## src/rtl/lap_ctl.sv

```systemverilog
// lap_ctl: stopwatch control FSM with a lap buffer and lap recall.
// Sequences the shared time counter through IDLE, COUNTING, SPLIT and
// PAUSED, captures time_in into a LAPS-deep lap buffer and lets the user
// page through stored laps while paused.
// Build option: define LAP_WRAP_EN to make the lap buffer circular
// (a capture while full overwrites the oldest slot). Without it, a capture
// while full is dropped and the display shows the last slot.
module lap_ctl #(
  parameter int CNT_W = 16,
  parameter int LAPS  = 4
) (
  input  logic                       clk,
  input  logic                       reset,
  input  logic                       trig,
  input  logic                       split,
  input  logic                       next,
  input  logic [CNT_W-1:0]           time_in,
  output logic                       init_regs,
  output logic                       count_enabled,
  output logic                       disp_sel,
  output logic [CNT_W-1:0]           disp_time,
  output logic [$clog2(LAPS+1)-1:0]  lap_count,
  output logic                       lap_full
);

  localparam int CW = $clog2(LAPS+1);
  localparam int PW = $clog2(LAPS);

  localparam logic [1:0] S_IDLE   = 2'd0;
  localparam logic [1:0] S_COUNT  = 2'd1;
  localparam logic [1:0] S_SPLIT  = 2'd2;
  localparam logic [1:0] S_PAUSED = 2'd3;

  localparam logic [CW-1:0] LAPS_C    = CW'(LAPS);
  localparam logic [PW-1:0] LAST_SLOT = PW'(LAPS-1);

  logic [1:0]       state_q, state_d;
  logic             trig_q, split_q, next_q;
  logic [CNT_W-1:0] lap_mem_q [LAPS];
  logic [PW-1:0]    wr_ptr_q, wr_ptr_d;
  logic [PW-1:0]    rd_idx_q, rd_idx_d;
  logic [CW-1:0]    lap_count_q, lap_count_d;
  logic             first_q, first_d;
  logic             disp_sel_q, disp_sel_d;
  logic [CNT_W-1:0] disp_time_q, disp_time_d;

  logic             trig_ev, split_ev, next_ev;
  logic             full;
  logic             wr_en;
  logic [PW-1:0]    wr_ptr_inc;
  logic [CW-1:0]    rd_idx_inc;
  logic [LAPS-1:0]  slot_we;

  // Rising-edge events: a held button yields exactly one event.
  assign trig_ev  = trig  & ~trig_q;
  assign split_ev = split & ~split_q;
  assign next_ev  = next  & ~next_q;

  assign full       = (lap_count_q == LAPS_C);
  assign wr_ptr_inc = (wr_ptr_q == LAST_SLOT) ? '0 : wr_ptr_q + 1'b1;
  assign rd_idx_inc = CW'(rd_idx_q) + CW'(1);

  // Per-slot write enables for the lap buffer.
  for (genvar gi = 0; gi < LAPS; gi++) begin : g_slot_we
    assign slot_we[gi] = wr_en && (wr_ptr_q == PW'(gi));
  end

  // Next-state logic: FSM transitions, lap capture and recall stepping.
  always_comb begin
    state_d     = state_q;
    wr_ptr_d    = wr_ptr_q;
    rd_idx_d    = rd_idx_q;
    lap_count_d = lap_count_q;
    first_d     = first_q;
    disp_sel_d  = disp_sel_q;
    wr_en       = 1'b0;
    case (state_q)
      S_IDLE: begin
        if (trig_ev) state_d = S_COUNT;
      end
      S_COUNT: begin
        if (trig_ev) begin
          state_d    = S_PAUSED;
          first_d    = 1'b1;
          disp_sel_d = 1'b0;
        end else if (split_ev) begin
          state_d    = S_SPLIT;
          disp_sel_d = 1'b1;
          if (!full) begin
            wr_en       = 1'b1;
            wr_ptr_d    = wr_ptr_inc;
            lap_count_d = lap_count_q + 1'b1;
            rd_idx_d    = wr_ptr_q;
          end else begin
`ifdef LAP_WRAP_EN
            wr_en    = 1'b1;
            wr_ptr_d = wr_ptr_inc;
            rd_idx_d = wr_ptr_q;
`else
            rd_idx_d = LAST_SLOT;
`endif
          end
        end
      end
      S_SPLIT: begin
        if (trig_ev) begin
          state_d    = S_PAUSED;
          first_d    = 1'b1;
          disp_sel_d = 1'b0;
        end else if (split_ev) begin
          state_d    = S_COUNT;
          disp_sel_d = 1'b0;
        end
      end
      S_PAUSED: begin
        if (trig_ev) begin
          state_d    = S_COUNT;
          disp_sel_d = 1'b0;
        end else if (split_ev) begin
          // Clearing only forgets the laps; memory contents stay.
          state_d     = S_IDLE;
          disp_sel_d  = 1'b0;
          lap_count_d = '0;
          wr_ptr_d    = '0;
          rd_idx_d    = '0;
        end else if (next_ev && (lap_count_q != '0)) begin
          disp_sel_d = 1'b1;
          first_d    = 1'b0;
          if (first_q || (rd_idx_inc >= lap_count_q)) rd_idx_d = '0;
          else                                        rd_idx_d = rd_idx_q + 1'b1;
        end
      end
      default: state_d = S_IDLE;
    endcase
    // Forward the value being written so disp_time shows a capture at once.
    if (wr_en && (wr_ptr_q == rd_idx_d)) disp_time_d = time_in;
    else                                 disp_time_d = lap_mem_q[rd_idx_d];
  end

  // Control and display registers with asynchronous reset.
  always_ff @(posedge clk or posedge reset) begin
    if (reset) begin
      state_q     <= S_IDLE;
      trig_q      <= 1'b0;
      split_q     <= 1'b0;
      next_q      <= 1'b0;
      wr_ptr_q    <= '0;
      rd_idx_q    <= '0;
      lap_count_q <= '0;
      first_q     <= 1'b0;
      disp_sel_q  <= 1'b0;
      disp_time_q <= '0;
    end else begin
      state_q     <= state_d;
      trig_q      <= trig;
      split_q     <= split;
      next_q      <= next;
      wr_ptr_q    <= wr_ptr_d;
      rd_idx_q    <= rd_idx_d;
      lap_count_q <= lap_count_d;
      first_q     <= first_d;
      disp_sel_q  <= disp_sel_d;
      disp_time_q <= disp_time_d;
    end
  end

  // Lap buffer storage; every slot resets to zero.
  always_ff @(posedge clk or posedge reset) begin
    if (reset) begin
      for (int i = 0; i < LAPS; i++) lap_mem_q[i] <= '0;
    end else begin
      for (int i = 0; i < LAPS; i++) begin
        if (slot_we[i]) lap_mem_q[i] <= time_in;
      end
    end
  end

  assign init_regs     = (state_q == S_IDLE);
  assign count_enabled = (state_q == S_COUNT) || (state_q == S_SPLIT);
  assign disp_sel      = disp_sel_q;
  assign disp_time     = disp_time_q;
  assign lap_count     = lap_count_q;
  assign lap_full      = full;

endmodule

```

## config.mk

```make
export PLATFORM = asap7
export DESIGN_NAME = lap_ctl
export DESIGN_NICKNAME = d
export VERILOG_FILES = /design/src/rtl/lap_ctl.sv
export SDC_FILE = /design/constraint.sdc
export NUM_CORES = 1
export LEC_CHECK = 0
export ABC_AREA = 0
export BUFFER_PORTS_ARGS = -buffer_cell BUFx2_ASAP7_75t_R
export CELL_PAD_IN_SITES_DETAIL_PLACEMENT = 0
export CELL_PAD_IN_SITES_GLOBAL_PLACEMENT = 1
export CORE_MARGIN = 1
export CORE_UTILIZATION = 45
export CORNER = BC
export CTS_BUF_LIST = BUFx16f_ASAP7_75t_R
export DETAILED_ROUTE_END_ITERATION = 12
export GPL_ROUTABILITY_DRIVEN = 1
export PLACE_DENSITY = 0.72
export SLEW_MARGIN = 5
export SYNTH_ARGS = -nofsm -noshare
export SYNTH_HDL_FRONTEND = slang
export SYNTH_SLANG_ARGS = --single-unit
```

## constraint.sdc

```tcl
# times in ps, capacitances in fF
create_clock -name clk -period 249 [get_ports clk]
set_input_delay 49.8 -clock clk [delete_from_list [all_inputs] [get_ports clk]]
set_output_delay 49.8 -clock clk [all_outputs]
set_load 0.5 [all_outputs]
```

Word level (Yosys, flattened, before mapping):

Cells that the tools add are included.

* output and inout port bits: 23
* bits in latches: 0
* logic and storage cells: 116
* memories kept: 0
* RAM bits: 0
* flip-flop bits (word level): 94
* ROM bits: 0

* shift-type cells: 0
* divide/modulo/power cells: 0
* reduce and logical (&&, ||, !) cells: 19
* $add $sub $neg: 4
* equality and inequality tests: 21
* bitwise logic cells: 7
* mux-type cells: 49
* magnitude comparators: 2
* $mul: 0

Operators by type and width (number)
* 16-bit 2-to-1 mux: 3
* 2-bit 2-to-1 mux: 19
* 16-bit binary-select mux with 2-bit select: 1
* 1-bit 2-to-1 mux: 15
* 3-bit 2-to-1 mux: 5
* 2-bit != test (second input constant): 7
* 3-bit != test (second input constant): 3
* 2-bit equality test (second input constant): 4
* 2-bit case mux with 2 select lines: 2
* 2-bit case mux with 4 select lines: 1
* 4-bit AND reduction: 2
* 1-bit logical AND: 6
* 3-bit case mux with 2 select lines: 1
* 6-bit AND reduction: 1
* 3-bit nonzero test: 2
* 5-bit AND reduction: 1
* 2-bit by 1-bit adder with 2-bit output (second input constant): 2
* 2-bit by 1-bit equality test with 1-bit output (second input constant): 2
* 2-bit zero test: 2
* 2-bit by 1-bit != test with 1-bit output (second input constant): 2
* 4-bit != test (second input constant): 1
* 2-bit nonzero test: 2
* 2-bit by 1-bit adder with 3-bit output (second input constant): 1
* 3-bit by 1-bit adder with 3-bit output (second input constant): 1
* other kinds (11): 16

Depth between registers and ports, before layout:

Gate-level depths: netlist of run 1.

* word-level depth: 13
* depth in mapped cells: 9

Worst setup path after synthesis of run 1:

Ideal clock, no wire load.

* kind: register to register
* start: reg trig_q
* end: reg lap_mem_q[43] (netlist bit)
* setup time: 14.7 ps
* period minus slack after synthesis: 216.8 ps
* stages on the path, launching flop included: 9
* buffers on the path: 2
* path slack: 32.2 ps
* data arrival time: 202.1 ps
* cell sequence: DFFASRHQNx1 AND2x2 OR4x1 OR2x2 OR3x1 BUFx3 BUFx3 NAND2x1 OA21x2

* cells in the longest elaborated chain, start to end: 5

Ends and longest elaborated chain
* from (decl): RTL line 38 `logic trig_q, split_q, next_q;`
* from (signal assigned): RTL line 155 `trig_q <= trig;`
* 1-bit NOT: RTL line 55 `assign trig_ev = trig & ~trig_q;`
* 1-bit bitwise AND: RTL line 55
* 1-bit 2-to-1 mux: RTL line 82 `if (trig_ev) begin`
* 1-bit 2-to-1 mux: RTL line 77 `case (state_q)`
* 1-bit logical AND: RTL line 65 `assign slot_we[gi] = wr_en && (wr_ptr_q == PW'(gi));`
* to (signal, indexed assignment): RTL line 173 `if (slot_we[i]) lap_mem_q[i] <= time_in;`
* to (decl): RTL line 39 `logic [CNT_W-1:0] lap_mem_q [LAPS];`

No other way between the ends.
A chain may end at the register's enable or synchronous reset.

Final worst setup path of run 1:

* start: reg lap_count_q[0], in the netlist lap_count[0]
* end: reg disp_time_q[9], in the netlist disp_time[9]

* cells in the longest elaborated chain, start to end: 12
* elaborated cells on any way between the ends: 24
* those cells by class: 1 x order compare; 2 x eq/ne; 16 x mux; 1 x bitwise; 4 x reduce/logical

Ends and longest elaborated chain
* from (decl): RTL line 42 `logic [CW-1:0] lap_count_q, lap_count_d;`
* from (signal assigned): RTL line 160 `lap_count_q <= lap_count_d;`
* 3-bit greater-or-equal comparator: RTL line 129 `if (first_q || (rd_idx_inc >= lap_count_q)) rd_idx_d = '0;`
* 1-bit logical OR: RTL line 129
* 2-bit 2-to-1 mux: RTL line 129
* 2-bit 2-to-1 mux: RTL line 126 `end else if (next_ev && (lap_count_q != '0)) begin`
* 2-bit 2-to-1 mux: RTL line 119 `end else if (split_ev) begin`
* 2-bit 2-to-1 mux: RTL line 116 `if (trig_ev) begin`
* 2-bit case mux with 2 select lines: RTL line 77
* 2-bit NOT with 3-bit output (implied by the code): RTL line 137 `else disp_time_d = lap_mem_q[rd_idx_d];`
* 16-bit binary-select mux with 2-bit select: RTL line 137
* 16-bit 2-to-1 mux (implied by the code) (2 in a row): RTL line 137
* 16-bit 2-to-1 mux *: RTL line 136 `if (wr_en && (wr_ptr_q == rd_idx_d)) disp_time_d = time_in;`
* net disp_time_d[9]: RTL line 45 `logic [CNT_W-1:0] disp_time_q, disp_time_d;`
* to (signal assigned): RTL line 163 `disp_time_q <= disp_time_d;`
* to (decl): RTL line 45

The timed path passes the listed nets; every way through them passes the cells marked *. The select of a mux whose other input is x is not followed.

==> impl_metrics.yaml, run 1 <==
outcome:
  status: "completed"
layout:
  final_cell_mix: "NAND2x1 (104), DFFASRHQNx1 (94), TIEHIx1 (94), OA21x2 (71), INVx1 (59)"
  post-route-util_pct: 54.5
  syn2layout_area_growth_pct: 18.6
  fillCellCount: 839
  stdcell_area_um2: 84.8
  drive_above_1_share_pct: 37.2
  multiInputGateArea_um2: 30.2
  mostFrequentLayoutCell: "NAND2x1"
  final_cells: 710
  regArea_um2: 35.6
  nets: 634
  antenna_cells: 0
route:
  vias: 4671
  wl_per_cell_um: 1.93
  ant_nets: 0
  postRouteWirelength_um: 1370
  first_iter_violations: 123
  post-route-drc-count: 0
  drt-vias-per-instance: 6.58
  drtPass1Iterations: 4
worst_setup_path:
  startpoint: "lap_count[0]"
  cpPeakStageDelay_ps: 61
  cp_cell_sequence: "AND3x2 -> OR2x2 -> OA31x2 -> NOR2x2 -> BUFx6f -> OA22x2 -> AO222x2"
  startpoint_type: "flop"
  crit_type: "flop to flop"
  cp_slowest_cell: "DFFASRHQNx1"
  endpoint_kind: "flop"
  crit_required_ps: 281
  cp_num_buf_inv: 1
  critPathMaxFanout: 15
  reg2reg_from: "lap_count[0]"
  arrival_ps: 275
  r2r_slack_ps: 6
  path_delay_family: "compound AO/OA/AOI/OAI gates"
sta:
  max_freq_ghz: 4.11
  worst_slack_ps: 5.87
  fin_tns_setup_ps: 0
  slew_viol_final: 0
  rsz0062_at_grt: "false"
  relSlewSlack_pct: 78.7
  setup_viol: 0
  finalCriticalPeriod_ps: 243
  finClkSkew_ps: 3.87
  tightestPinTransition_ps: 68.2
  whs_ps: 11.0
  timing.final.hold_violations: 0
  fin_crit_sh_pct: 97.6
clock_tree:
  cts_setup_buffers: 0
  insertion_delay_ps: 39
  cts-resized-gates: 0
  root_buffer: "BUFx16f"
  numCtsBuffers: 9
  cts_max_path_buffers: 2
  hold_buffers: 0
  clock_sinks: 94
  clkTransAtPathRegs_ps: 11
  tritoncts: "built"
  htree_num_levels: 3
power_and_ir_drop:
  peakVddDrop_mv: 6.85
  leakagePower_nw: 47.0
  p_per_area_nw_per_um2: 32400
  total_power_mw: 2.75
placed_design:
  io_buffers: 43
  dpl_cell_area_um2: 81.4
  place_congestion: 0.513
  dp_slack_ps: 11.4
  hpwl_um: 910
  place_inst: 694
grt:
  grt_start_max_net_pins: 51
  grt_pass1_vias: 4423
  grt.overflow.total: 0
  grtUsageTotal_pct: 8.25
  grt_pass1_wl_um: 2240
die:
  ioPinCount: 44
  start_util_pct: 45.9
  dieHeight_um: 14.6
  die_area_um2: 213
  rows: 46
  die_w_um: 14.6
  core-area_um2: 156
synthesis:
  synthCells: 470
  syn_area_um2: 71.5
  yosysWarnings: 1
  ys_ff_latch: 94
  seq_area_frac_synth_pct: 49.9
  synthDistinctLibCells: 33
  syn_area_per_cell_um2: 0.152
hold_path:
  hp-start: "next"
  hp-class: "input port to flop"
run:
  maxCapViolations: 0
==> area by class of cell <==
class                           instances  share of cell area [%]
Sequential cell                        94                    42.0
Multi-Input combinational cell        283                    35.6
Clock buffer                            9                    3.40
Tap cell                               92                    3.16
Inverter                               61                    3.18
Tie cell                               94                    4.85
Timing Repair Buffer                   70                    7.17
Clock inverter                          7                   0.619
==> kinds of logic after synthesis <==
family	Yosys count	synth area share (%)
buf+inv	92	7.86
compound gates	147	25.1
other cells	1	0.0612
simple gates	135	16.9
xor+xnor	1	0.224
flops	94	49.9
==> report_power, final <==
group	switching, mW	internal (mW)
Combinational	0.451	0.627
Sequential	0.172	0.917
Clock	0.242	0.341
==> sequential cells by signal (all words and copies together) (netlist names) <==
name	count
trig_q	1
disp_sel	1
rd_idx_q	2
first_q	1
state_q	2
disp_time	16
next_q	1
split_q	1
wr_ptr_q	2
lap_count	3
lap_mem_q	64
==> synth_stat cells <==
cell         count  area [um2]
NAND2x1        104        9.10
DFFASRHQNx1     94        35.6
OA21x2          71        7.25
INVx1           60        2.62
OA22x2          32        4.67
AO222x2         16        2.80
BUFx2           13       0.948
AO21x1          11       0.962
BUFx3           11       0.962
AND2x2           7       0.612
BUFx6f           7        1.02
AOI21x1          5       0.583
OR3x1            5       0.437
NOR2x1           4       0.350
OAI21x1          4       0.467
OR2x2            4       0.350
AND3x1           2       0.175
AND3x2           2       0.204
AND4x2           2       0.233
OA211x2          2       0.233
OR4x1            2       0.204
AND2x4           1       0.146
AO211x2          1       0.233
AO22x1           1       0.131
AO32x1           1       0.117
AOI22x1          1       0.146
INVx2            1      0.0583
NOR2x2           1       0.146
OA31x2           1       0.219
OAI22x1          1       0.146
OR3x2            1       0.102
TIEHIx1          1      0.0437
XOR2x2           1       0.160
==> per-layer routing <==
metal | up-vias | track usage (%) | routed length, um
M6 | 0 | 0 | 0
M1 | 1766 | - | -
M5 | 0 | 2.49 | 33
M4 | 32 | 2.04 | 94
M3 | 190 | 17.3 | 702
M2 | 2683 | 18.4 | 541
M7 | - | 0 | 0
==> path summary, 6_finish.rpt <==
kind                       cells after the start             to
max                                            7   disp_time[9]
min                                            1         next_q
max reg2reg                                    7   disp_time[9]
min reg2reg                                    1    wr_ptr_q[0]
max in group asynchronous                      3  lap_mem_q[23]
min in group asynchronous                      2  lap_mem_q[34]
(Power assumes the default switching activity.)
==> inputs of run 2 (changes only) <==
clock period = 280 ps   (was 249 ps; I/O delays follow)
==> impl_metrics.yaml, run 2 (same netlist as run 1, synthesis figures left out) <==
worst_setup_path:
  crit_type: "flop to flop"
  endpoint_kind: "flop"
  startpoint_type: "flop"
  crit_required_ps: 311
  arrival_ps: 283
  critPathMaxFanout: 32
clock_tree:
  insertion_delay_ps: 40
  cts-resized-gates: 0
  hold_buffers: 0
  htree_num_levels: 3
  numCtsBuffers: 9
  tritoncts: "built"
  cts_setup_buffers: 0
  clkTransAtPathRegs_ps: 11
  root_buffer: "BUFx16f"
  cts_max_path_buffers: 2
  clock_sinks: 94
placed_design:
  place_congestion: 0.519
  dpl_cell_area_um2: 80.3
  place_inst: 687
  hpwl_um: 892
  io_buffers: 43
die:
  start_util_pct: 45.9
  ioPinCount: 44
  core-area_um2: 156
  die_w_um: 14.6
  die_area_um2: 213
  rows: 46
  dieHeight_um: 14.6
sta:
  rsz0062_at_grt: "false"
  setup_viol: 0
  fin_tns_setup_ps: 0
  finClkSkew_ps: 4.70
  relSlewSlack_pct: 31.9
  fin_crit_sh_pct: 89.9
  slew_viol_final: 0
  whs_ps: 16.6
  finalCriticalPeriod_ps: 252
  timing.final.hold_violations: 0
  max_freq_ghz: 3.97
  tightestPinTransition_ps: 218
layout:
  syn2layout_area_growth_pct: 17.1
  largest_reg_flops: 64
  fillCellCount: 821
  drive_above_1_share_pct: 36.5
  stdcell_area_um2: 83.7
  nets: 627
  mostFrequentLayoutCell: "NAND2x1"
  final_cells: 703
  regMostFlops: "lap_mem_q"
  post-route-util_pct: 53.8
  final_cell_mix: "NAND2x1 (104), DFFASRHQNx1 (94), TIEHIx1 (94), OA21x2 (71), INVx1 (59)"
  antenna_cells: 0
power_and_ir_drop:
  p_per_area_nw_per_um2: 29100
  leakagePower_nw: 45.2
  peakVddDrop_mv: 5.96
grt:
  use_m2_pct: 18.4
  grt_start_max_net_pins: 95
  busiest_layer: "M2"
  grt_pass1_wl_um: 2200
  grtUsagem3_pct: 16.7
  grtUsageTotal_pct: 8.09
  grt_pass1_vias: 4500
  grt.overflow.total: 0
  use_m4_pct: 1.76
route:
  vias: 4651
  postRouteWirelength_um: 1370
  first_iter_violations: 116
  post-route-drc-count: 0
  drtPass1Iterations: 4
  wl_per_cell_um: 1.95
  drt-vias-per-instance: 6.62
  ant_nets: 0
run:
  maxCapViolations: 0
outcome:
  status: "completed"
hold_path:
  hp-class: "input port to flop"
run 2: cell count changes in the layout (fill, tap and decap cells not counted), sizes merged:
cell  before  now
BUF       79   72
run 2: worst max-delay path, cell delays in order (launching register included):
cell,delay [ps]
DFFASRHQNx1,61
BUFx3,25
NOR2x1,18
NAND2x1,25
NOR2x2,42
OA22x2,35
AO222x2,30
run 2: report_power, final:
| part | switching, mW | leakage (nW) | internal, mW |
|---|---|---|---|
| logic | 0.404 | 30.2 | 0.549 |
| clock network | 0.211 | 3.26 | 0.302 |
| registers | 0.153 | 11.8 | 0.818 |
run 2: layout make-up:
cell class / instances / area, um2 / area share [%]
clock buffer: 9 / 2.89 / 3.45
clock inverter: 7 / 0.496 / 0.592
inverter: 61 / 2.70 / 3.22
multi-input combinational: 283 / 30.2 / 36.1
sequential: 94 / 35.6 / 42.6
tap: 92 / 2.68 / 3.21
tie: 94 / 4.11 / 4.91
timing repair buffer: 63 / 5.00 / 5.98
run 2: metrics by stage:
step	setup WS, ps	power, mW
2_1_floorplan	52.1	1.79
3_3_place_gp	28.6	1.92
3_5_place_dp	27.6	1.93
4_1_cts	32.4	2.45
5_1_grt	21.4	2.51
6_report	28.4	2.44
run 2: worst paths after layout:
path                              from             to  slack [ps]  cells after the start
min reg2reg                wr_ptr_q[0]    wr_ptr_q[0]          43                      1
max                         state_q[1]   disp_time[7]          28                      6
min                               next         next_q          17                      1
max in group asynchronous        reset  disp_time[12]         177                      3
min in group asynchronous        reset  lap_mem_q[50]          30                      3
max reg2reg                 state_q[1]   disp_time[7]          28                      6
run 2: per-layer routing:
metal  wire (um)  vias to the layer above
M4            83                       37
M1             -                     1752
M3           696                      208
M2           552                     2654
M6             0                        0
M7             0                        -
M5            37                        0
==> inputs of run 3 (changes only) <==
CELL_PAD_IN_SITES_DETAIL_PLACEMENT = default   (was 0)
CELL_PAD_IN_SITES_GLOBAL_PLACEMENT = default   (was 1)
CORE_MARGIN = 2   (was 1)
PLACE_DENSITY = 0.61   (was 0.72)
==> impl_metrics.yaml, run 3 (same netlist as run 1, synthesis figures left out) <==
outcome:
  status: "completed"
layout:
  syn2layout_area_growth_pct: 17.1
  regMostFlops: "lap_mem_q"
  nets: 622
  drive_above_1_share_pct: 36.0
  largest_reg_flops: 64
  mostFrequentLayoutCell: "NAND2x1"
  post-route-util_pct: 53.8
  final_cell_mix: "NAND2x1 (104), DFFASRHQNx1 (94), TIEHIx1 (94), OA21x2 (71), INVx1 (59)"
  antenna_cells: 0
  fillCellCount: 825
  final_cells: 698
route:
  postRouteWirelength_um: 1390
  vias: 4715
  post-route-drc-count: 0
  first_iter_violations: 218
  drtPass1Iterations: 3
  ant_nets: 0
  drt-vias-per-instance: 6.76
  wl_per_cell_um: 2.00
worst_setup_path:
  cp_slowest_cell: "DFFASRHQNx1"
  critPathMaxFanout: 32
  crit_type: "flop to flop"
  crit_required_ps: 312
  endpoint_kind: "flop"
  cp_cell_sequence: "AND3x2 -> OR2x2 -> OA31x2 -> NOR2x2 -> OA22x2 -> AO222x2"
  arrival_ps: 282
  path_delay_family: "compound AO/OA/AOI/OAI gates"
  cpPeakStageDelay_ps: 59
  cp_num_buf_inv: 0
  startpoint_type: "flop"
run:
  maxCapViolations: 0
clock_tree:
  numCtsBuffers: 9
  cts_setup_buffers: 0
  root_buffer: "BUFx16f"
  insertion_delay_ps: 39
  cts-resized-gates: 0
  hold_buffers: 0
  clock_sinks: 94
  clkTransAtPathRegs_ps: 11
  cts_max_path_buffers: 2
  tritoncts: "built"
  htree_num_levels: 3
placed_design:
  place_inst: 682
  dp_slack_ps: 26.8
  io_buffers: 43
  place_congestion: 0.534
  hpwl_um: 910
power_and_ir_drop:
  p_comb_share_pct: 38.4
  internal-power_mw: 1.67
  total_power_mw: 2.44
  peakVddDrop_mv: 6.44
  netSwitchingFraction_pct: 31.7
  p_clk_share_pct: 21.6
  power_switching_uw: 774
  leakagePower_nw: 45.5
  p_per_area_nw_per_um2: 29200
  pwr-share-seq_pct: 40.1
sta:
  finalCriticalPeriod_ps: 250
  max_freq_ghz: 4.00
  tightestPinTransition_ps: 200
  setup_viol: 0
  slew_viol_final: 0
  relSlewSlack_pct: 37.4
  fin_crit_sh_pct: 89.4
  fin_tns_setup_ps: 0
  rsz0062_at_grt: "false"
  timing.final.hold_violations: 0
  finClkSkew_ps: 4.22
  worst_slack_ps: 29.8
die:
  die_w_um: 16.6
  core-area_um2: 156
  rows: 46
  die_area_um2: 276
  start_util_pct: 45.9
  dieHeight_um: 16.6
  ioPinCount: 44
grt:
  grt_pass1_wl_um: 2240
  grt_pass1_vias: 4407
  grtUsageTotal_pct: 6.14
  grt_start_max_net_pins: 76
  grt.overflow.total: 0
hold_path:
  hp-class: "input port to flop"
## run 3: through the flow
stage	hold slack, ps	cell area, um2
floorplan	40.5	75.5
global placement	42.4	80.2
detailed placement	43.2	80.2
CTS	15.0	83.7
global route	14.7	83.7
finish	17.7	83.7
## run 3: layout make-up
cell class,count,area [um2],share of cell area (%)
flip-flops and latches,94,35.6,42.6
tie cells,94,4.11,4.91
repair buffers,58,4.91,5.87
inverters,61,2.70,3.22
well taps,92,2.68,3.21
multi-input cells,283,30.2,36.1
clock buffers,9,2.89,3.45
clock inverters,7,0.583,0.697
## run 3: per-layer routing
metal	share of wire [%]	wire length, um	vias to the layer above	global-route usage (%)
M1	-	-	1742	-
M2	40	564	2718	14.1
M3	49	681	212	11.9
M4	6.7	94	43	1.45
M5	3.9	54	0	2.46
M6	0	0	0	0
M7	0	0	-	0
## run 3: path summary, 6_finish.rpt
path / startpoint / endpoint / slack, ps / cells after the start
worst max-delay path: lap_count[0] / disp_time[9] / 30 / 6
worst min-delay path: next / next_q / 18 / 1
worst max register to register: lap_count[0] / disp_time[9] / 30 / 6
worst min register to register: wr_ptr_q[0] / wr_ptr_q[0] / 44 / 1
max in group asynchronous: reset / lap_mem_q[18] / 147 / 3
min in group asynchronous: reset / lap_mem_q[11] / 30 / 2
## run 3: power by group through the flow
stage                     sequential [mW]  combinational, mW  clock, mW
after floorplan                     0.964              0.827          0
after global placement              0.987              0.928          0
after detailed placement            0.987              0.937          0
after CTS                           0.979              0.941      0.532
after global routing                0.990              0.983      0.550
final                               0.979              0.937      0.526
